This run uses the ASAP7 PDK with modified .lib files. The gates' delay, capacitance and power values were changed, so the results differ from those of the original ASAP7. The other PDK files (.lef, .gds, wire RC) are unchanged.

**src/rtl/spi_master_mcs.sv**
```systemverilog
// Multi-chip-select SPI master: one shift engine, per-transaction mode, length, divider and CS hold.
// Requests are accepted in IDLE or HELD; o_done pulses as the word completes.
module spi_master_mcs #(
  parameter  int SPI_CLOCK_DIVIDER_WIDTH = 5,
  parameter  int SPI_DATA_WIDTH          = 32,
  parameter  int CS_COUNT                = 4,
  localparam int CS_SEL_WIDTH            = (CS_COUNT > 1) ? $clog2(CS_COUNT) : 1,
  localparam int BIT_COUNT_WIDTH         = $clog2(SPI_DATA_WIDTH + 1)
) (
  input  logic                               i_clock,
  input  logic                               i_reset,
  input  logic                               i_valid,
  output logic                               o_ready,
  input  logic [CS_SEL_WIDTH-1:0]            i_cs_select,
  input  logic [BIT_COUNT_WIDTH-1:0]         i_bit_count,
  input  logic                               i_hold_cs,
  input  logic                               i_clock_polarity,
  input  logic                               i_clock_phase,
  input  logic [SPI_CLOCK_DIVIDER_WIDTH-1:0] i_spi_clock_divider,
  input  logic [SPI_DATA_WIDTH-1:0]          i_data_in,
  output logic [SPI_DATA_WIDTH-1:0]          o_data_out,
  output logic                               o_done,
  output logic                               o_busy,
  output logic [CS_COUNT-1:0]                o_spi_cs_n,
  output logic                               o_spi_clock,
  output logic                               o_spi_mosi,
  input  logic                               i_spi_miso
);

  localparam int DW = SPI_DATA_WIDTH;
  localparam int CW = SPI_CLOCK_DIVIDER_WIDTH;
  localparam int BW = BIT_COUNT_WIDTH;

  typedef enum logic [2:0] {
    S_IDLE, S_SETUP, S_SHIFT, S_HOLD, S_GAP, S_HELD, S_RELEASE
  } state_t;

  state_t                  state_q, state_d;
  logic                    ready_en_q;
  logic [CS_SEL_WIDTH-1:0] cs_sel_q;
  logic                    cpol_q, cpha_q, hold_q, pend_q;
  logic [CW-1:0]           div_q, hp_cnt_q;
  logic [BW-1:0]           n_q, bit_cnt_q;
  logic                    phase_q, sample_q;
  logic [DW-1:0]           tx_q, rx_q, data_out_q;
  logic                    done_q, sclk_q, mosi_q, miso_s1, miso_s2;
  logic                    cs_active;

  logic          accept, hp_last, last_bit, spi_edge, same_mode;
  logic [BW-1:0] n_in;
  logic [CW-1:0] div_in;
  logic [DW-1:0] aligned;

  assign accept    = i_valid && o_ready;
  assign hp_last   = (hp_cnt_q == div_q - CW'(1));
  assign last_bit  = (bit_cnt_q == n_q);
  assign spi_edge  = hp_last && ((state_q == S_SETUP) || (state_q == S_SHIFT && !last_bit));
  assign same_mode = (i_cs_select == cs_sel_q) && (i_clock_polarity == cpol_q) &&
                     (i_clock_phase == cpha_q);
  assign n_in      = (i_bit_count == '0) ? BW'(DW) : i_bit_count;
  assign div_in    = (i_spi_clock_divider == '0) ? CW'(1) : i_spi_clock_divider;
  // Left-align the word so the next MOSI bit is always the MSB of tx_q.
  assign aligned   = i_data_in << (BW'(DW) - n_in);

  // NOTE: non-blocking assignments so every register sees pre-edge values.
  always_ff @(posedge i_clock or posedge i_reset) begin
    if (i_reset) state_q <= S_IDLE;
    else         state_q <= state_d;
  end

  // NOTE: default assignment first so no path leaves state_d unassigned (no latch).
  always_comb begin
    state_d = state_q;
    case (state_q)
      S_IDLE:    if (accept)  state_d = S_SETUP;
      S_SETUP:   if (hp_last) state_d = S_SHIFT;
      S_SHIFT:   if (hp_last && last_bit) state_d = S_HOLD;
      S_HOLD:    if (hp_last) state_d = hold_q ? S_HELD : S_GAP;
      S_GAP:     if (hp_last) state_d = pend_q ? S_SETUP : S_IDLE;
      S_HELD:    if (accept)  state_d = same_mode ? S_SETUP : S_RELEASE;
      S_RELEASE: state_d = S_GAP;
      default:   state_d = S_IDLE;
    endcase
  end

  always_comb begin
    o_ready   = 1'b0;
    o_busy    = 1'b0;
    cs_active = 1'b0;
    case (state_q)
      S_IDLE:                  o_ready = ready_en_q;
      S_HELD:                  begin o_ready = ready_en_q; cs_active = 1'b1; end
      S_SETUP, S_SHIFT, S_HOLD: begin o_busy = 1'b1; cs_active = 1'b1; end
      default:                 o_busy = 1'b1;
    endcase
    o_spi_cs_n = '1;
    for (int i = 0; i < CS_COUNT; i++)
      if (cs_active && cs_sel_q == CS_SEL_WIDTH'(i)) o_spi_cs_n[i] = 1'b0;
  end

  assign o_spi_clock = sclk_q;
  assign o_spi_mosi  = mosi_q;
  assign o_data_out  = data_out_q;
  assign o_done      = done_q;

  always_ff @(posedge i_clock or posedge i_reset) begin
    if (i_reset) begin
      ready_en_q <= 1'b0;  cs_sel_q <= '0;   cpol_q <= 1'b0;   cpha_q <= 1'b0;
      hold_q     <= 1'b0;  pend_q   <= 1'b0; div_q  <= CW'(1); hp_cnt_q <= '0;
      n_q        <= '0;    bit_cnt_q <= '0;  phase_q <= 1'b0;  sample_q <= 1'b0;
      tx_q       <= '0;    rx_q     <= '0;   data_out_q <= '0; done_q <= 1'b0;
      sclk_q     <= 1'b0;  mosi_q   <= 1'b0; miso_s1 <= 1'b0;  miso_s2 <= 1'b0;
    end else begin
      ready_en_q <= 1'b1;
      miso_s1    <= i_spi_miso;
      miso_s2    <= miso_s1;
      done_q     <= 1'b0;
      sample_q   <= 1'b0;
      if (state_q inside {S_SETUP, S_SHIFT, S_HOLD, S_GAP} && !hp_last)
        hp_cnt_q <= hp_cnt_q + CW'(1);
      else
        hp_cnt_q <= '0;
      // Capture one cycle after the sampling edge to absorb the MISO synchroniser delay.
      if (sample_q) rx_q <= {rx_q[DW-2:0], miso_s2};

      if (accept) begin
        cs_sel_q  <= i_cs_select;
        cpol_q    <= i_clock_polarity;
        cpha_q    <= i_clock_phase;
        hold_q    <= i_hold_cs;
        div_q     <= div_in;
        n_q       <= n_in;
        pend_q    <= (state_q == S_HELD) && !same_mode;
        bit_cnt_q <= '0;
        phase_q   <= 1'b0;
        rx_q      <= '0;
        sclk_q    <= i_clock_polarity;
        if (i_clock_phase) begin
          tx_q <= aligned;
        end else begin
          mosi_q <= aligned[DW-1];
          tx_q   <= aligned << 1;
        end
      end else if (spi_edge) begin
        sclk_q <= ~sclk_q;
        if (!phase_q) begin
          phase_q <= 1'b1;
          if (cpha_q) begin
            mosi_q <= tx_q[DW-1];
            tx_q   <= tx_q << 1;
          end else begin
            sample_q <= 1'b1;
          end
        end else begin
          phase_q   <= 1'b0;
          bit_cnt_q <= bit_cnt_q + BW'(1);
          if (cpha_q) begin
            sample_q <= 1'b1;
          end else if (bit_cnt_q != n_q - BW'(1)) begin
            mosi_q <= tx_q[DW-1];
            tx_q   <= tx_q << 1;
          end
        end
      end

      if (state_q == S_HOLD && hp_last) begin
        data_out_q <= rx_q;
        done_q     <= 1'b1;
      end
      if (state_q == S_GAP && hp_last) pend_q <= 1'b0;
    end
  end

endmodule
```
**config.mk**
```make
export PLATFORM = asap7
export DESIGN_NAME = spi_master_mcs
export DESIGN_NICKNAME = d
export VERILOG_FILES = /design/src/rtl/spi_master_mcs.sv
export SDC_FILE = /design/constraint.sdc
export NUM_CORES = 1
export LEC_CHECK = 0
export BC_NLDM_LIB_FILES = /design/modified/asap7sc7p5t_AO_RVT_FF_nldm_211120.lib /design/modified/asap7sc7p5t_INVBUF_RVT_FF_nldm_220122.lib /design/modified/asap7sc7p5t_OA_RVT_FF_nldm_211120.lib /design/modified/asap7sc7p5t_SIMPLE_RVT_FF_nldm_211120.lib /design/modified/asap7sc7p5t_SEQ_RVT_FF_nldm_220123.lib
export CAP_MARGIN = 20
export CORE_UTILIZATION = 30
export CORNER = BC
export CTS_BUF_LIST = BUFx16f_ASAP7_75t_R
export CTS_CLUSTER_SIZE = 10
export DETAILED_ROUTE_END_ITERATION = 8
export DONT_BUFFER_PORTS = 1
export GPL_TIMING_DRIVEN = 0
export SYNTH_ARGS = -nofsm -noshare
export SYNTH_HDL_FRONTEND = slang
export SYNTH_SLANG_ARGS = --single-unit
```
**constraint.sdc**
```tcl
# times in ps, capacitances in fF
create_clock -name i_clock -period 285 [get_ports i_clock]
set_input_delay 14.25 -clock i_clock [delete_from_list [all_inputs] [get_ports i_clock]]
set_output_delay 14.25 -clock i_clock [all_outputs]
set_load 0.5 [all_outputs]
```
**asap7_excerpts/config.mk**
```make
# Some lines of asap7/config.mk
# The design's config.mk overrides what is set with ?=.
export DONT_USE_CELLS          = *x1p*_ASAP7* *xp*_ASAP7*
export DONT_USE_CELLS          += SDF* ICG*
export IO_PLACER_H             ?= M4
export IO_PLACER_V             ?= M5
export MIN_ROUTING_LAYER       ?= M2
export MIN_CLK_ROUTING_LAYER   ?= M4
export MAX_ROUTING_LAYER       ?= M7
```
**asap7_excerpts/tech.lef**
```lef
# Some lines of asap7/lef/asap7_tech_1x_201209.lef
LAYER M1
  TYPE ROUTING ;
  DIRECTION VERTICAL ;
  PITCH 0.036 ;
  WIDTH 0.018 ;
END M1
LAYER M2
  TYPE ROUTING ;
  DIRECTION HORIZONTAL ;
  WIDTH 0.018 ;
  PITCH 0.045 0.036 ;
END M2
LAYER M3
  TYPE ROUTING ;
  DIRECTION VERTICAL ;
  PITCH 0.036 ;
  WIDTH 0.018 ;
END M3
LAYER M4
  TYPE ROUTING ;
  DIRECTION HORIZONTAL ;
  PITCH 0.048 ;
  WIDTH 0.024 ;
END M4
LAYER M5
  TYPE ROUTING ;
  DIRECTION VERTICAL ;
  PITCH 0.048 ;
  WIDTH 0.024 ;
END M5
LAYER M6
  TYPE ROUTING ;
  DIRECTION HORIZONTAL ;
  PITCH 0.064 ;
  WIDTH 0.032 ;
END M6
LAYER M7
  TYPE ROUTING ;
  DIRECTION VERTICAL ;
  PITCH 0.064 ;
  WIDTH 0.032 ;
  TYPE ROUTING ;
  DIRECTION VERTICAL ;
END M7
# Some lines of asap7/lef/asap7sc7p5t_28_R_1x_220121a.lef
SITE asap7sc7p5t
  CLASS CORE ;
  SIZE 0.054 BY 0.270 ;
END asap7sc7p5t
```
**asap7_excerpts/setRC.tcl**
```tcl
# Some lines of asap7/setRC.tcl
# kohm/um and fF/um, for estimates until the routed wires are extracted.
set_layer_rc -layer M2 -resistance 4.62311E-02 -capacitance 1.84542E-01
set_layer_rc -layer M3 -resistance 3.63251E-02 -capacitance 1.53955E-01
set_layer_rc -layer M4 -resistance 2.03083E-02 -capacitance 1.89434E-01
set_layer_rc -layer M5 -resistance 1.93005E-02 -capacitance 1.71593E-01
set_layer_rc -layer M6 -resistance 1.18619E-02 -capacitance 1.76146E-01
set_layer_rc -layer M7 -resistance 1.25311E-02 -capacitance 1.47030E-01
set_wire_rc -signal -resistance 3.23151E-02 -capacitance 1.73323E-01
set_wire_rc -clock -resistance 5.13971E-02 -capacitance 1.44549E-01
```
**asap7_excerpts/modified/cells.lib**
```liberty
/* Modified .lib (not the original ASAP7 values) */
/* Excerpt of the modified library that the flow read. It holds, for a selection of cell families,
   the type with the most total area after synthesis of run 1. It also covers part of the worst
   setup path after layout of run 1. Some of that path's arcs have their delay table, with only the
   index points near the path's slews and loads. Where several tables fit an arc's edges, the
   slowest sets its delay; tables that set no delay on this path are left out. The other tables are
   samples, cut to their first index points. Units and nominal conditions, the same in each file,
   are given once. Other cells, attributes and tables are omitted. */
/* /design/modified/asap7sc7p5t_AO_RVT_FF_nldm_211120.lib (modified) */
library (asap7sc7p5t_AO_RVT_FF_nldm_211120) {
  delay_model : table_lookup;
  capacitive_load_unit (1,ff);
  leakage_power_unit : "1pW";
  time_unit : "1ps";
  voltage_unit : "1V";
  nom_voltage : 0.77;
  lu_table_template (delay_template_7x7_x1) {
    variable_1 : input_net_transition;
    variable_2 : total_output_net_capacitance;
  }
  cell (AO21x1_ASAP7_75t_R) {
    area : 0.08748;
    leakage_power () {
      value : 41.0076;
    }
    pin (Y) {
      direction : output;
      function : "(A1 * A2) + (B)";
      max_capacitance : 46.08;
    }
    pin (A1) {
      direction : input;
      capacitance : 0.77501;
    }
    pin (A2) {
      direction : input;
      capacitance : 0.792716;
    }
    pin (B) {
      direction : input;
      capacitance : 0.793079;
    }
  }
  cell (AOI211x1_ASAP7_75t_R) {
    area : 0.17496;
    pin (Y) {
      direction : output;
      function : "(!A1 * !B * !C) + (!A2 * !B * !C)";
      max_capacitance : 46.08;
      timing () {
        related_pin : "A1";
        timing_sense : negative_unate;
        timing_type : combinational;
        cell_fall (delay_template_7x7_x1) {
          index_1 ("10, 20");
          index_2 ("2.88, 5.76");
          values ( \
            "19.9975, 30.9871", \
            "21.831, 32.902" \
          );
        }
      }
    }
    pin (A1) {
      direction : input;
      capacitance : 1.14471;
    }
    pin (A2) {
      direction : input;
      capacitance : 1.24625;
    }
    pin (B) {
      direction : input;
      capacitance : 1.21884;
    }
    pin (C) {
      direction : input;
      capacitance : 1.3246;
    }
  }
}
/* /design/modified/asap7sc7p5t_INVBUF_RVT_FF_nldm_220122.lib (modified) */
library (asap7sc7p5t_INVBUF_RVT_FF_nldm_211120) {
  lu_table_template (delay_template_7x7_x1) {
    variable_1 : input_net_transition;
    variable_2 : total_output_net_capacitance;
  }
  cell (BUFx2_ASAP7_75t_R) {
    area : 0.0729;
    leakage_power () {
      value : 60.0152;
    }
    pin (Y) {
      direction : output;
      function : "A";
      max_capacitance : 92.16;
    }
    pin (A) {
      direction : input;
      capacitance : 0.767466;
    }
  }
  cell (BUFx6f_ASAP7_75t_R) {
    area : 0.1458;
    pin (Y) {
      direction : output;
      function : "A";
      max_capacitance : 184.32;
      timing () {
        related_pin : "A";
        timing_sense : positive_unate;
        timing_type : combinational;
        cell_fall (delay_template_7x7_x1) {
          index_1 ("5, 10, 20");
          index_2 ("5.76, 11.52, 23.04, 46.08");
          values ( \
            "12.2296, 14.751, 19.224, 27.7293", \
            "13.7854, 16.3254, 20.7893, 29.2937", \
            "16.6379, 19.1314, 23.5928, 32.1198" \
          );
        }
      }
    }
    pin (A) {
      direction : input;
      capacitance : 1.7731;
    }
  }
  cell (INVx1_ASAP7_75t_R) {
    area : 0.04374;
    leakage_power () {
      value : 17.2866;
    }
    pin (Y) {
      direction : output;
      function : "!A";
      max_capacitance : 46.08;
      timing () {
        related_pin : "A";
        timing_sense : negative_unate;
        timing_type : combinational;
        cell_rise (delay_template_7x7_x1) {
          index_1 ("5, 10, 20");
          index_2 ("0.72, 1.44, 2.88");
          values ( \
            "4.37585, 6.03971, 9.29781", \
            "5.62111, 7.45655, 10.7", \
            "7.38339, 9.82141, 13.6632" \
          );
        }
      }
    }
    pin (A) {
      direction : input;
      capacitance : 0.704227;
    }
  }
}
/* /design/modified/asap7sc7p5t_OA_RVT_FF_nldm_211120.lib (modified) */
library (asap7sc7p5t_OA_RVT_FF_nldm_211120) {
  lu_table_template (delay_template_7x7_x1) {
    variable_1 : input_net_transition;
    variable_2 : total_output_net_capacitance;
  }
  power_lut_template (power_template_7x7_x1) {
    variable_1 : input_transition_time;
    variable_2 : total_output_net_capacitance;
  }
  cell (OA211x2_ASAP7_75t_R) {
    area : 0.11664;
    leakage_power () {
      value : 52.7376;
    }
    pin (Y) {
      direction : output;
      function : "(A1 * B * C) + (A2 * B * C)";
      max_capacitance : 92.16;
      internal_power () {
        related_pin : "C";
        when : "(!A1 * A2 * B)";
        rise_power (power_template_7x7_x1) {
          index_1 ("5, 10");
          index_2 ("1.44, 2.88");
          values ( \
            "0.367644, 0.377255", \
            "0.364235, 0.37352" \
          );
        }
      }
    }
    pin (A1) {
      direction : input;
      capacitance : 0.763044;
    }
    pin (A2) {
      direction : input;
      capacitance : 0.804291;
    }
    pin (B) {
      direction : input;
      capacitance : 0.616194;
    }
    pin (C) {
      direction : input;
      capacitance : 0.630638;
    }
  }
  cell (OA21x2_ASAP7_75t_R) {
    area : 0.10206;
    pin (Y) {
      direction : output;
      function : "(A1 * B) + (A2 * B)";
      max_capacitance : 92.16;
      timing () {
        related_pin : "B";
        timing_sense : positive_unate;
        timing_type : combinational;
        when : "(A1 * !A2)";
        cell_rise (delay_template_7x7_x1) {
          index_1 ("10, 20");
          index_2 ("1.44, 2.88");
          values ( \
            "12.854, 14.766", \
            "14.1987, 16.108" \
          );
        }
      }
    }
    pin (A1) {
      direction : input;
      capacitance : 0.871883;
    }
    pin (A2) {
      direction : input;
      capacitance : 0.914371;
    }
    pin (B) {
      direction : input;
      capacitance : 0.897213;
    }
  }
}
/* /design/modified/asap7sc7p5t_SIMPLE_RVT_FF_nldm_211120.lib (modified) */
library (asap7sc7p5t_SIMPLE_RVT_FF_nldm_250407) {
  lu_table_template (delay_template_7x7) {
    variable_1 : input_net_transition;
    variable_2 : total_output_net_capacitance;
  }
  power_lut_template (power_template_7x7) {
    variable_1 : input_transition_time;
    variable_2 : total_output_net_capacitance;
  }
  cell (AND3x1_ASAP7_75t_R) {
    area : 0.08748;
    cell_leakage_power : 44.4928;
    leakage_power () {
      value : 44.4928;
    }
    pin (Y) {
      direction : output;
      function : "(A * B * C)";
      max_capacitance : 46.08;
    }
    pin (A) {
      direction : input;
      capacitance : 0.607589;
    }
    pin (B) {
      direction : input;
      capacitance : 0.569576;
    }
    pin (C) {
      direction : input;
      capacitance : 0.600238;
    }
  }
  cell (AND3x4_ASAP7_75t_R) {
    area : 0.20412;
    pin (Y) {
      direction : output;
      function : "(A * B * C)";
      max_capacitance : 184.32;
      timing () {
        related_pin : "B";
        timing_sense : positive_unate;
        timing_type : combinational;
        cell_rise (delay_template_7x7) {
          index_1 ("10, 20, 40");
          index_2 ("2.88, 5.76, 11.52");
          values ( \
            "20.34, 23.1429, 27.7949", \
            "22.3325, 25.1272, 29.781", \
            "25.4208, 28.2722, 33.0102" \
          );
        }
      }
    }
    pin (A) {
      direction : input;
      capacitance : 1.00929;
    }
    pin (B) {
      direction : input;
      capacitance : 0.96786;
    }
    pin (C) {
      direction : input;
      capacitance : 1.00086;
    }
  }
  cell (NAND2x1_ASAP7_75t_R) {
    area : 0.08748;
    cell_leakage_power : 46.0044;
    leakage_power () {
      value : 46.0044;
    }
    pin (Y) {
      direction : output;
      function : "(!A) + (!B)";
      max_capacitance : 46.08;
      timing () {
        related_pin : "B";
        timing_sense : negative_unate;
        timing_type : combinational;
        cell_rise (delay_template_7x7) {
          index_1 ("10, 20, 40");
          index_2 ("0.72, 1.44, 2.88");
          values ( \
            "6.78937, 8.62726, 12.0845", \
            "8.74019, 11.1708, 15.0204", \
            "11.5968, 14.7813, 19.835" \
          );
        }
      }
    }
    pin (A) {
      direction : input;
      capacitance : 1.11135;
    }
    pin (B) {
      direction : input;
      capacitance : 1.11297;
    }
  }
  cell (NOR2x1_ASAP7_75t_R) {
    area : 0.08748;
    cell_leakage_power : 19.7253;
    leakage_power () {
      value : 19.7253;
    }
    pin (Y) {
      direction : output;
      function : "(!A * !B)";
      max_capacitance : 46.08;
      timing () {
        related_pin : "A";
        timing_sense : negative_unate;
        timing_type : combinational;
        cell_rise (delay_template_7x7) {
          index_1 ("5, 10, 20");
          index_2 ("0.72, 1.44, 2.88");
          values ( \
            "5.28561, 6.75721, 9.63547", \
            "6.23502, 7.75359, 10.6463", \
            "7.45817, 9.26872, 12.4829" \
          );
        }
      }
    }
    pin (A) {
      direction : input;
      capacitance : 1.42717;
    }
    pin (B) {
      direction : input;
      capacitance : 1.44649;
    }
  }
  cell (OR3x1_ASAP7_75t_R) {
    area : 0.08748;
    cell_leakage_power : 50.9647;
    leakage_power () {
      value : 50.9647;
    }
    pin (Y) {
      direction : output;
      function : "(A) + (B) + (C)";
      max_capacitance : 46.08;
      timing () {
        related_pin : "A";
        timing_sense : positive_unate;
        timing_type : combinational;
        cell_rise (delay_template_7x7) {
          index_1 ("5, 10");
          index_2 ("0.72, 1.44");
          values ( \
            "8.88712, 10.7388", \
            "10.1391, 11.9931" \
          );
        }
      }
      internal_power () {
        related_pin : "C";
        rise_power (power_template_7x7) {
          index_1 ("5, 10");
          index_2 ("0.72, 1.44");
          values ( \
            "0.454998, 0.469888", \
            "0.443671, 0.455511" \
          );
        }
      }
    }
    pin (A) {
      direction : input;
      capacitance : 0.607936;
    }
    pin (B) {
      direction : input;
      capacitance : 0.570264;
    }
    pin (C) {
      direction : input;
      capacitance : 0.601029;
    }
  }
  cell (TIEHIx1_ASAP7_75t_R) {
    area : 0.04374;
    cell_leakage_power : 0.484314;
    leakage_power () {
      value : 0.484314;
    }
    pin (H) {
      direction : output;
      function : "1";
    }
  }
  cell (XNOR2x1_ASAP7_75t_R) {
    area : 0.17496;
    pin (Y) {
      direction : output;
      function : "(A * B) + (!A * !B)";
      max_capacitance : 46.08;
      timing () {
        related_pin : "B";
        timing_sense : positive_unate;
        timing_type : combinational;
        when : "A";
        cell_rise (delay_template_7x7) {
          index_1 ("10, 20");
          index_2 ("0.72, 1.44");
          values ( \
            "13.8752, 15.1871", \
            "15.4422, 16.768" \
          );
        }
      }
    }
    pin (A) {
      direction : input;
      capacitance : 2.13515;
    }
    pin (B) {
      direction : input;
      capacitance : 2.15803;
    }
  }
  cell (XOR2x2_ASAP7_75t_R) {
    area : 0.16038;
    cell_leakage_power : 102.518;
    leakage_power () {
      value : 102.518;
    }
    pin (Y) {
      direction : output;
      function : "(A * !B) + (!A * B)";
      max_capacitance : 92.16;
    }
    pin (A) {
      direction : input;
      capacitance : 1.2647;
    }
    pin (B) {
      direction : input;
      capacitance : 1.37381;
    }
  }
}
/* /design/modified/asap7sc7p5t_SEQ_RVT_FF_nldm_220123.lib (modified) */
library (asap7sc7p5t_SEQ_RVT_FF_nldm_220123) {
  lu_table_template (delay_template_7x7) {
    variable_1 : input_net_transition;
    variable_2 : total_output_net_capacitance;
  }
  power_lut_template (passive_power_template_7x1) {
    variable_1 : input_transition_time;
  }
  cell (DFFASRHQNx1_ASAP7_75t_R) {
    area : 0.37908;
    leakage_power () {
      value : 80.0818;
    }
    pin (QN) {
      direction : output;
      function : "IQN";
      max_capacitance : 46.08;
      timing () {
        related_pin : "CLK";
        timing_sense : non_unate;
        timing_type : rising_edge;
        cell_rise (delay_template_7x7) {
          index_1 ("5, 10");
          index_2 ("1.44, 2.88, 5.76");
          values ( \
            "32.7854, 37.5074, 45.3466", \
            "34.0208, 38.7451, 46.5826" \
          );
        }
      }
    }
    pin (CLK) {
      direction : input;
      capacitance : 0.493089;
      internal_power () {
        when : "(!D * !RESETN * !SETN * !QN)";
        rise_power (passive_power_template_7x1) {
          index_1 ("5, 10");
          values ( \
            "0.311085, 0.306584" \
          );
        }
      }
    }
    pin (D) {
      direction : input;
      capacitance : 0.61096;
    }
    pin (RESETN) {
      direction : input;
      capacitance : 0.786851;
    }
    pin (SETN) {
      direction : input;
      capacitance : 1.14117;
    }
    ff (IQN,IQNN) {
      clear : "!SETN";
      clocked_on : "CLK";
      next_state : "!D";
      preset : "!RESETN";
    }
  }
}
```
(results with the modified .lib)
Yosys cells after proc, flatten, opt, wreduce, memory -nomap -nowiden
Index checks and enable logic that the tools add are counted.
{"block": "op_classes", "mux": 52, "n_reduce_logical": 35, "addsub": 5, "bitwise": 1, "n_shift": 1, "eq_ne": 23}
{"cell": "32-bit 2-to-1 mux", "count": 9}
{"cell": "32-bit by 6-bit << shifter with 32-bit output", "count": 1}
{"cell": "1-bit 2-to-1 mux", "count": 29}
{"cell": "6-bit 2-to-1 mux", "count": 4}
{"cell": "3-bit 2-to-1 mux", "count": 7}
{"cell": "3-bit case mux with 7 select lines", "count": 1}
{"cell": "1-bit logical AND", "count": 14}
{"cell": "2-bit != test (second input constant)", "count": 7}
{"cell": "5-bit 2-to-1 mux", "count": 2}
{"cell": "3-bit == test (second input constant)", "count": 3}
{"cell": "2-bit nonzero test", "count": 4}
{"cell": "6-bit by 1-bit adder with 6-bit output (second input constant)", "count": 1}
{"cell": "3-bit by 2-bit == test with 1-bit output (second input constant)", "count": 2}
{"cell": "6-bit == test", "count": 1}
{"cell": "6-bit zero test", "count": 1}
{"cell": "6-bit != test", "count": 1}
{"cell": "6-bit AND reduction", "count": 1}
{"cell": "3-bit nonzero test", "count": 2}
{"cell": "6-bit by 1-bit subtractor with 6-bit output (second input constant)", "count": 1}
{"cell": "6-bit subtractor (first input constant)", "count": 1}
{"cell": "5-bit by 1-bit adder with 5-bit output (second input constant)", "count": 1}
{"cell": "5-bit == test", "count": 1}
{"cell": "5-bit zero test", "count": 1}
{"cell": "5-bit AND reduction", "count": 1}
{"cell": "other kinds (17)", "count": 21}
{"block": "word_totals", "elab_cells": 138, "out_inout_bits": 41, "register_bits": 135, "input_bits": 52}

Logic depth before layout (Yosys ltp)
Gate-level depths: netlist of run 1.
{"block": "logic_depth", "ltp_word": 7, "mapped_depth": 11}

Least setup slack after synthesis of run 1
Ideal clock, no wire load.
{"block": "synth_path", "kind": "reg2reg", "from": "register div_q[1]", "to": "register bit_cnt_q[3]", "setup_slack_ps": 48.1, "t_arrival_ps": 225.1, "stages_incl_launch_ff": 9, "setup_time_ps": 11.8, "cell_sequence": "DFFASRHQNx1 -> AND3x4 -> AND4x1 -> AOI211x1 -> AO221x1 -> BUFx6f -> OR5x1 -> XOR2x2 -> AND2x2"}
{"block": "synth_between", "elab_chain_len": 5}
{"item": "start: declaration", "line_no": "42", "text": "logic [CW-1:0] div_q, hp_cnt_q;"}
{"item": "start signal: assignment", "line_no": "131", "text": "div_q <= div_in;"}
{"item": "5-bit by 1-bit subtractor with 5-bit output", "line_no": "55", "text": "assign hp_last = (hp_cnt_q == div_q - CW'(1));"}
{"item": "5-bit == test", "line_no": "55"}
{"item": "1-bit logical AND", "line_no": "57", "text": "assign spi_edge = hp_last && ((state_q == S_SETUP) || (state_q == S_SHIFT && !last_bit));"}
{"item": "2-bit nonzero test (no source line)"}
{"item": "2-bit AND reduction (no source line)"}
{"item": "end signal: assignment", "line_no": "156", "text": "bit_cnt_q <= bit_cnt_q + BW'(1);"}
{"item": "end: declaration", "line_no": "43", "text": "logic [BW-1:0] n_q, bit_cnt_q;"}
Every way passes these cells.
A chain may end at the register's enable or synchronous reset.

Worst setup path in the final report of run 1
{"block": "layout_path", "from": "register div_q[1]", "to": "register tx_q[17]"}
{"block": "layout_between", "elab_chain_len": 5}
{"item": "5-bit by 1-bit subtractor with 5-bit output", "line_no": "55"}
{"item": "5-bit == test", "line_no": "55"}
{"item": "1-bit logical AND", "line_no": "57"}
{"item": "2-bit nonzero test (no source line)"}
{"item": "4-bit AND reduction (no source line)"}
{"item": "end signal: assignment", "line_no": "139", "text": "tx_q <= aligned;"}
{"item": "end signal: assignment", "line_no": "142", "text": "tx_q <= aligned << 1;"}
{"item": "end signal: assignment", "line_no": "150", "text": "tx_q <= tx_q << 1;"}
{"item": "end: declaration", "line_no": "45", "text": "logic [DW-1:0] tx_q, rx_q, data_out_q;"}
Every way passes these cells.

Cells and area after synthesis of run 1, for the excerpt's cell types
{"lib_cell": "DFFASRHQNx1", "count": 135, "area_um2": 51.176}
{"lib_cell": "OA211x2", "count": 95, "area_um2": 11.081}
{"lib_cell": "OR3x1", "count": 101, "area_um2": 8.835}
{"lib_cell": "OA21x2", "count": 77, "area_um2": 7.859}
{"lib_cell": "NAND2x1", "count": 75, "area_um2": 6.561}
{"lib_cell": "AO21x1", "count": 55, "area_um2": 4.811}
{"lib_cell": "BUFx2", "count": 62, "area_um2": 4.520}
{"lib_cell": "INVx1", "count": 103, "area_um2": 4.505}
{"lib_cell": "AND3x1", "count": 33, "area_um2": 2.887}
{"lib_cell": "XOR2x2", "count": 16, "area_um2": 2.566}
{"lib_cell": "NOR2x1", "count": 12, "area_um2": 1.050}
{"lib_cell": "AOI211x1", "count": 4, "area_um2": 0.700}
{"lib_cell": "BUFx6f", "count": 3, "area_um2": 0.437}
{"lib_cell": "AND3x4", "count": 1, "area_um2": 0.204}
{"lib_cell": "XNOR2x1", "count": 1, "area_um2": 0.175}
{"lib_cell": "TIEHIx1", "count": 1, "area_um2": 0.044}
{"lib_cell": "other types (26)", "count": 229, "area_um2": 28.387}
{"lib_cell": "total", "count": 1003, "area_um2": 135.798}

Worst setup path after layout of run 1, arc by arc
Loads are pin plus wire capacitance. Wire resistance can move a delay away from a plain table lookup.
{"block": "layout_launch", "kind": "reg2reg", "launch_clock_arrival_ps": 48.2}
{"lib_cell": "DFFASRHQNx1", "pins": "CLK -> QN", "edges": "rise -> rise", "input_wire_delay_ps": 0.0, "in_slew_ps": 8.5, "load_cap_fF": 5.66, "cell_delay_ps": 45.8}
{"lib_cell": "AND3x4", "pins": "B -> Y", "edges": "rise -> rise", "input_wire_delay_ps": 0.2, "in_slew_ps": 35.7, "load_cap_fF": 4.81, "cell_delay_ps": 26.5}
{"lib_cell": "XNOR2x1", "pins": "B -> Y", "edges": "rise -> rise", "input_wire_delay_ps": 0.3, "in_slew_ps": 13.5, "load_cap_fF": 1.19, "cell_delay_ps": 15.3}
{"lib_cell": "AOI211x1", "pins": "A1 -> Y", "edges": "rise -> fall", "input_wire_delay_ps": 0.1, "in_slew_ps": 17.8, "load_cap_fF": 3.45, "cell_delay_ps": 23.5}
{"lib_cell": "AO221x1", "pins": "C -> Y", "edges": "fall -> fall", "input_wire_delay_ps": 0.4, "in_slew_ps": 38.8, "load_cap_fF": 2.05, "cell_delay_ps": 30.7}
{"lib_cell": "BUFx6f", "pins": "A -> Y", "edges": "fall -> fall", "input_wire_delay_ps": 0.2, "in_slew_ps": 15.4, "load_cap_fF": 11.14, "cell_delay_ps": 17.1}
{"lib_cell": "OA33x2", "pins": "B1 -> Y", "edges": "fall -> fall", "input_wire_delay_ps": 0.9, "in_slew_ps": 13.1, "load_cap_fF": 1.89, "cell_delay_ps": 21.3}
{"lib_cell": "BUFx6f", "pins": "A -> Y", "edges": "fall -> fall", "input_wire_delay_ps": 0.2, "in_slew_ps": 10.1, "load_cap_fF": 12.95, "cell_delay_ps": 16.2}
{"lib_cell": "BUFx12f", "pins": "A -> Y", "edges": "fall -> fall", "input_wire_delay_ps": 1.0, "in_slew_ps": 14.6, "load_cap_fF": 12.76, "cell_delay_ps": 15.5}
{"lib_cell": "NAND2x1", "pins": "B -> Y", "edges": "fall -> rise", "input_wire_delay_ps": 1.7, "in_slew_ps": 10.9, "load_cap_fF": 0.97, "cell_delay_ps": 7.6}
{"lib_cell": "OA21x2", "pins": "B -> Y", "edges": "rise -> rise", "input_wire_delay_ps": 0.1, "in_slew_ps": 12.7, "load_cap_fF": 0.67, "cell_delay_ps": 12.2}
{"block": "layout_path_end", "t_arrival_ps": 285.1, "t_required_ps": 317.6, "setup_slack_ps": 32.6}

(results with the modified .lib)
==> results.tsv, run 1 <==
stage	metric	value	unit
critical_path	RR Startpoint	div_q[1]$_DFFE_PP0P_	
synthesis	Seq/Total Area, Yosys	37.7	%
synthesis	Synth cell types	42	
layout	share of layout cells above drive strength 1	38.0	%
timing	Fin. Hold Viols	0	
drt	drc violations	0	
timing	Setup TNS Final	0	ps
die	Core Box Area	447	µm²
drt	DR pass1 iterations	4	
timing	Achievable Freq	3960	MHz
timing	Pins Over Slew Limit	0	
placed_design	Port Buffers	0	
timing	Slew headroom	71.3	%
timing	crit path time final	252	ps
drt	via count	10500	
drt	DRT Wirelength	3250	µm
global_route	grt ovf	0	
min_path	Min-Delay Path Class	primary input to flip-flop	
layout	Ant. Diodes	0	
die	io pins	93	
critical_path	arrival time at the worst endpoint	285	ps
synthesis	Main synth FF type	DFFASRHQNx1	
synthesis	Async SR Flop Fraction	100	%
cts	H-tree levels	4	
critical_path	Critical Path Max Stage Delay	46	ps
cts	CTS Root Cell	BUFx16f	
drt	DR WL/cell	2.35	µm
cts	postcts setup bufs	0	
power	switching power share of the total	34.2	%
placed_design	Cells after DPL	1296	
critical_path	WS Path Type	flip-flop to flip-flop	
power	clock share of power	27.9	%
cts	TritonCTS buffer count	17	
critical_path	crit-path cells	AND3x4, XNOR2x1, AOI211x1, AO221x1, BUFx6f, OA33x2, BUFx6f, BUFx12f, NAND2x1, OA21x2	
placed_design	post-DP HPWL	2480	µm
layout	nets	1269	
critical_path	Reg-to-Reg End	tx_q[17]$_DFFE_PP0P_	
timing	Final setup violation count	0	
global_route	pin count of the biggest net entering global routing	57	
die	chip width	23.3	µm
layout	area of the multi-input gates	73.5	µm²
power	P_leak	0.0522	µW
critical_path	Worst R2R Path Depth	10	
critical_path	Slowest-stage cell, CP	DFFASRHQNx1	
synthesis	largest cells by area after synthesis	DFFASRHQNx1, OA211x2, OR3x1	
drt	Routed Antenna Nets	0	
synthesis	Yosys top cell area share	37.7	%
timing	skew final	7.49	ps
timing	Least-Margin Pin Slew	92.0	ps
cts	Reg clk slew, reported paths	9	ps
synthesis	synthesized flop and latch total	135	
die	die area	542	µm²
critical_path	Crit path top cell by count	BUFx6f	
cts	Sink Count	135	
placed_design	Final Wtd Congestion	0.581	
critical_path	Reg2Reg Setup Slack	33	ps
die	Die Y	23.3	µm
critical_path	Req. time, crit path	318	ps
synthesis	top-count cell post-synth	DFFASRHQNx1	
drt	initial drt markers	241	
layout	Register Area	51.2	µm²
synthesis	Yosys warnings	1	
min_path	Hold Path Cell Cnt	4	
power	switching power	1340	µW
global_route	vias in the first global route	9128	
timing	Final Cycle Share	88.6	%
layout	Fillers	2117	
status	status	completed	
timing	RSZ-0062 raised after global routing	false	
power	P_int	2590	µW
critical_path	CP Capture Type	flip-flop	
cts	CTS tree	built	
layout	fin cells	1386	
cts	CTS Hold Bufs	57	
power	Seq pwr share	28.6	%
die	Rows	78	
min_path	Hold Path End	hold_q$_DFFE_PP0P_	
global_route	global-route usage over all layers	7.22	%
power	PD cells	24800	nW/µm²
cts	maximum buffer depth of the clock tree	2	
synthesis	Yosys top cell by area	DFFASRHQNx1	
power	VDD IR max	11100	µV
synthesis	Syn Area/Cell	0.135	µm²
critical_path	Max FO, Critical Path	10	
power	combinational power share	43.4	%
layout	Syn-to-layout area delta	16.7	%
global_route	first-pass GRT wire length	5020	µm
job	max-cap violations	0	
critical_path	startpoint types	flip-flop	
die	Initial Utilization	30.4	%
drt	via/cell ratio	7.55	
synthesis	Post-Synthesis Cells	1003	
cts	Clock Latency Late Sink	50	ps
cts	CTS resizes	0	
synthesis	synth cell count leaders	DFFASRHQNx1, INVx1, OR3x1	
synthesis	synthesized area	136	µm²
min_path	Min-Delay Startpoint	i_hold_cs	
[per-layer routing]
| layer | global-route usage (%) | wire [µm] | vias up |
|---|---|---|---|
| M3 | 14.3 | 1590 | 643 |
| M2 | 17.8 | 1290 | 5899 |
| M5 | 1.06 | 39 | 0 |
| M6 | 0 | 0 | 0 |
| M4 | 2.06 | 337 | 46 |
| M7 | 0 | 0 | - |
| M1 | - | - | 3880 |
[flip-flops by register name (all words and copies together) (netlist names), 2 cells and up]
register    cells
o_data_out     32
state_q         3
div_q           5
cs_sel_q        2
bit_cnt_q       6
tx_q           32
n_q             6
hp_cnt_q        5
rx_q           32
[stage by stage]
stage	hold WS [ps]	util (%)	worst slack, ps	instance area, µm²	total power [µW]
floorplan	6.17	-	48.1	142	2630
global placement	6.24	32.7	37.8	146	2780
detailed placement	6.22	32.9	39.9	147	2790
CTS	1.01	35.4	33.6	158	3940
global route	1.14	35.5	26.3	158	4050
finish	4.18	35.5	32.6	158	3930
[critical path, delay by kind of cell, from the launching register on]
family	cells	cell delay (ps)
and+or+nand+nor	2	34
DFF	1	46
xor gates and xnor gates	1	15
buffers and inverters	3	49
AOI/OAI and AO/OA	4	88
[area by class of cell]
class | instances | share of cell area (%)
multi-input combinational | 685 | 46.4
buffer | 78 | 4.12
tap | 156 | 2.87
clock inverter | 13 | 0.626
sequential | 135 | 32.3
inverter | 104 | 2.90
clock buffer | 19 | 3.85
timing repair buffer | 60 | 3.22
tie | 136 | 3.75
[kinds of logic (layout without fill, tap and decap cells)]
group | after synthesis | in the layout | share of synthesized area, %
and+or+nand+nor | 319 | 319 | 21.3
AOI/OAI and AO/OA | 339 | 339 | 29.6
buffers and inverters | 182 | 274 | 8.17
xor gates and xnor gates | 27 | 27 | 3.20
other | 1 | 136 | 0.0322
DFF | 135 | 135 | 37.7
[worst max-delay path by stage]
stage	start	end	cells after the start
2_1_floorplan	div_q[1]$_DFFE_PP0P_	bit_cnt_q[3]$_DFFE_PP0P_	8
3_5_place_dp	div_q[1]$_DFFE_PP0P_	bit_cnt_q[3]$_DFFE_PP0P_	8
6_report	div_q[1]$_DFFE_PP0P_	tx_q[17]$_DFFE_PP0P_	10
5_1_grt	div_q[1]$_DFFE_PP0P_	tx_q[17]$_DFFE_PP0P_	10
3_3_place_gp	div_q[1]$_DFFE_PP0P_	bit_cnt_q[3]$_DFFE_PP0P_	8
4_1_cts	div_q[1]$_DFFE_PP0P_	tx_q[17]$_DFFE_PP0P_	10
[power groups by stage]
stage               registers, µW  logic, µW  clock network [µW]
floorplan                    1120       1520                   0
global placement             1140       1640                   0
detailed placement           1130       1650                   0
CTS                          1130       1710                1110
global route                 1140       1780                1130
finish                       1130       1710                1100
[cell usage in the layout (no fill, tap or decap), types with 9 or more instances in the layout]
cell type and instances:
AND2x2 28, AND3x1 33, AO211x2 10, AO21x1 55
AO221x1 10, AO32x1 16, AOI21x1 9, AOI22x1 30
BUFx16f 19, BUFx2 120, DFFASRHQNx1 135, INVx1 103
NAND2x1 75, NOR2x1 12, OA211x2 95, OA21x2 77
OAI21x1 13, OR2x2 43, OR3x1 101, OR4x1 9
TIEHIx1 136, XNOR2x2 10, XOR2x2 16
Note: power is estimated with default switching activity, not from simulation.
==> run 2: changes to the inputs <==
- CORE_UTILIZATION: 30 -> 58
- PLACE_DENSITY: unset -> 0.79
- SETUP_SLACK_MARGIN: unset -> 15.0
(results with the modified .lib)
==> run 2 against run 1 <==
Non-clock buffer count shrank 1. Via count grew 2.1%. First-iteration DRC count grew 37%. Clock power grew 7%. Core utilization grew 34 points. Critical path type unchanged. Critical endpoint is now tx_q[1]$_DFFE_PP0P_. Largest cell class unchanged. Highest routed layer unchanged.
==> results.tsv, run 2 (synthesized netlist as in run 1, its figures left out) <==
stage	metric	value	unit	change
critical_path	startpoint types	flip-flop		
critical_path	Reg-to-Reg End	tx_q[1]$_DFFE_PP0P_		
layout	Register Area	51.2	µm²	unchanged
die	Rows	56		-28%
global_route	vias in the first global route	9317		+2.1%
placed_design	Place WS	36.3	ps	-3.61 ps
timing	Final Cycle Share	90.6	%	+2.0 points
drt	via/cell ratio	7.97		+5.6%
job	max-cap violations	0		unchanged
critical_path	Max FO, Critical Path	10		unchanged
cts	CTS Root Cell	BUFx16f		
global_route	first-pass GRT wire length	4720	µm	-5.8%
cts	TritonCTS buffer count	17		unchanged
die	die area	299	µm²	-45%
layout	commonest non-fill, non-tap cell in the layout	TIEHIx1		
cts	CTS resizes	0		unchanged
power	switching power share of the total	34.8	%	+0.66 points
cts	Reg clk slew, reported paths	12	ps	+3 ps
timing	Setup TNS Final	0	ps	unchanged
power	clock share of power	29.5	%	+1.6 points
critical_path	Reg2Reg Setup Slack	27	ps	-6 ps
drt	drc violations	0		unchanged
drt	Routed Antenna Nets	0		unchanged
placed_design	post-DP HPWL	2230	µm	-10%
critical_path	WS Path Type	flip-flop to flip-flop		
status	status	completed		
cts	Sink Count	135		unchanged
critical_path	Worst R2R Path Depth	10		unchanged
layout	Ant. Diodes	0		unchanged
cts	CTS Hold Bufs	57		unchanged
layout	most frequent cells in the layout	TIEHIx1, DFFASRHQNx1, BUFx2, INVx1, OR3x1		
timing	Least-Margin Pin Slew	115	ps	+22.9 ps
timing	Achievable Freq	3870	MHz	-2.2%
power	P_leak	0.0525	µW	+0.56%
timing	Pins Over Slew Limit	0		unchanged
layout	area of the multi-input gates	73.5	µm²	unchanged
layout	share of layout cells above drive strength 1	38.1	%	about the same
power	Seq pwr share	28.1	%	-0.5 points
critical_path	CP Capture Type	flip-flop		
drt	via count	10700		+2.1%
timing	skew final	7.27	ps	-0.224 ps
cts	CTS tree	built		
die	chip width	17.3	µm	-26%
die	Die Y	17.3	µm	-26%
placed_design	Final Wtd Congestion	0.644		+11%
global_route	global-route usage over all layers	12.0	%	+4.8 points
critical_path	Req. time, crit path	318	ps	about the same
cts	Clock Latency Late Sink	50	ps	about the same
placed_design	Placed Area	146	µm²	-0.87%
layout	nets	1268		-0.079%
die	Initial Utilization	59.0	%	+29 points
layout	fin cells	1341		-3.2%
min_path	Min-Delay Startpoint	i_cs_select[0]		
power	VDD IR max	11900	µV	+7.1%
power	switching power	1400	µW	+4.1%
global_route	pin count of the biggest net entering global routing	72		+26%
drt	DR pass1 iterations	4		unchanged
timing	hold slack	1.87	ps	-2.31 ps
min_path	Hold Path Cell Cnt	4		unchanged
timing	PnR worst setup slack	26.9	ps	-5.64 ps
power	P_int	2620	µW	+1.1%
timing	Slew headroom	64.1	%	-7.2 points
power	combinational power share	42.5	%	-0.9 points
power	PD cells	25300	nW/µm²	+1.8%
drt	DRT Wirelength	3020	µm	-7.1%
placed_design	Cells after DPL	1252		-3.4%
timing	RSZ-0062 raised after global routing	false		
layout	Syn-to-layout area delta	17.1	%	
die	io pins	93		unchanged
timing	crit path time final	258	ps	+5.64 ps
cts	maximum buffer depth of the clock tree	2		unchanged
cts	H-tree levels	4		unchanged
min_path	Hold Path End	cs_sel_q[0]$_DFFE_PP0P_		
timing	Final setup violation count	0		unchanged
drt	initial drt markers	329		+37%
die	Core Box Area	230	µm²	-48%
layout	final instance area	159	µm²	+0.35%
drt	DR WL/cell	2.25	µm	-4.0%
cts	postcts setup bufs	0		unchanged
min_path	Min-Delay Path Class	primary input to flip-flop		
critical_path	arrival time at the worst endpoint	291	ps	+6 ps
critical_path	RR Startpoint	div_q[1]$_DFFE_PP0P_		
placed_design	Port Buffers	0		unchanged
timing	Fin. Hold Viols	0		unchanged
layout	Fillers	1148		-46%
global_route	grt ovf	0		unchanged
[run 2: per-stage QoR]
stage	util, %	total power [µW]
global route	69.1	4120
global placement	63.0	2760
CTS	69.1	4020
floorplan	-	2630
detailed placement	63.4	2780
finish	69.1	4020
[run 2: area by class of cell]
cell class                      count  share of cell area (%)
Buffer                             78                    4.11
Clock buffer                       19                    3.83
Clock inverter                     13                    1.82
Inverter                          104                    2.89
Multi-Input combinational cell    685                    46.2
Sequential cell                   135                    32.2
Tap cell                          112                    2.05
Tie cell                          136                    3.74
Timing Repair Buffer               59                    3.16
[run 2: worst max path at each step]
| stage | from | to | slack, ps | depth (start not counted) |
|---|---|---|---|---|
| finish | div_q[1]$_DFFE_PP0P_ | tx_q[1]$_DFFE_PP0P_ | 27 | 10 |
| floorplan | div_q[1]$_DFFE_PP0P_ | bit_cnt_q[3]$_DFFE_PP0P_ | 48 | 8 |
| global placement | div_q[1]$_DFFE_PP0P_ | tx_q[1]$_DFFE_PP0P_ | 39 | 10 |
| detailed placement | div_q[1]$_DFFE_PP0P_ | tx_q[1]$_DFFE_PP0P_ | 36 | 10 |
| global route | div_q[1]$_DFFE_PP0P_ | tx_q[1]$_DFFE_PP0P_ | 20 | 10 |
| CTS | div_q[1]$_DFFE_PP0P_ | tx_q[6]$_DFFE_PP0P_ | 31 | 10 |
[run 2: metal layers]
metal	global-route usage, %	up-vias	part of all wire, %	wire length, µm
M6	0	0	0	0
M3	23.7	924	49	1480
M4	3.07	88	14	408
M5	3.00	0	3.0	90
M7	0	-	0	0
M1	-	3877	-	-
M2	29.3	5802	35	1040
[run 2: power by group through the flow]
stage          Combinational, µW  Clock [µW]  Sequential [µW]
2_1_floorplan               1520           0             1120
3_3_place_gp                1620           0             1140
3_5_place_dp                1640           0             1130
4_1_cts                     1700        1190             1130
5_1_grt                     1760        1210             1140
6_report                    1710        1180             1130
[run 2: critical path: stages, from the launching register on]
cell and delay (ps):
DFFASRHQNx1 47, AND3x4 27, XNOR2x1 16, AOI211x1 23, AO221x1 30, BUFx6f 17, OA33x2 22, BUFx6f 16
BUFx12f 16, NAND2x1 8, OA21x2 12
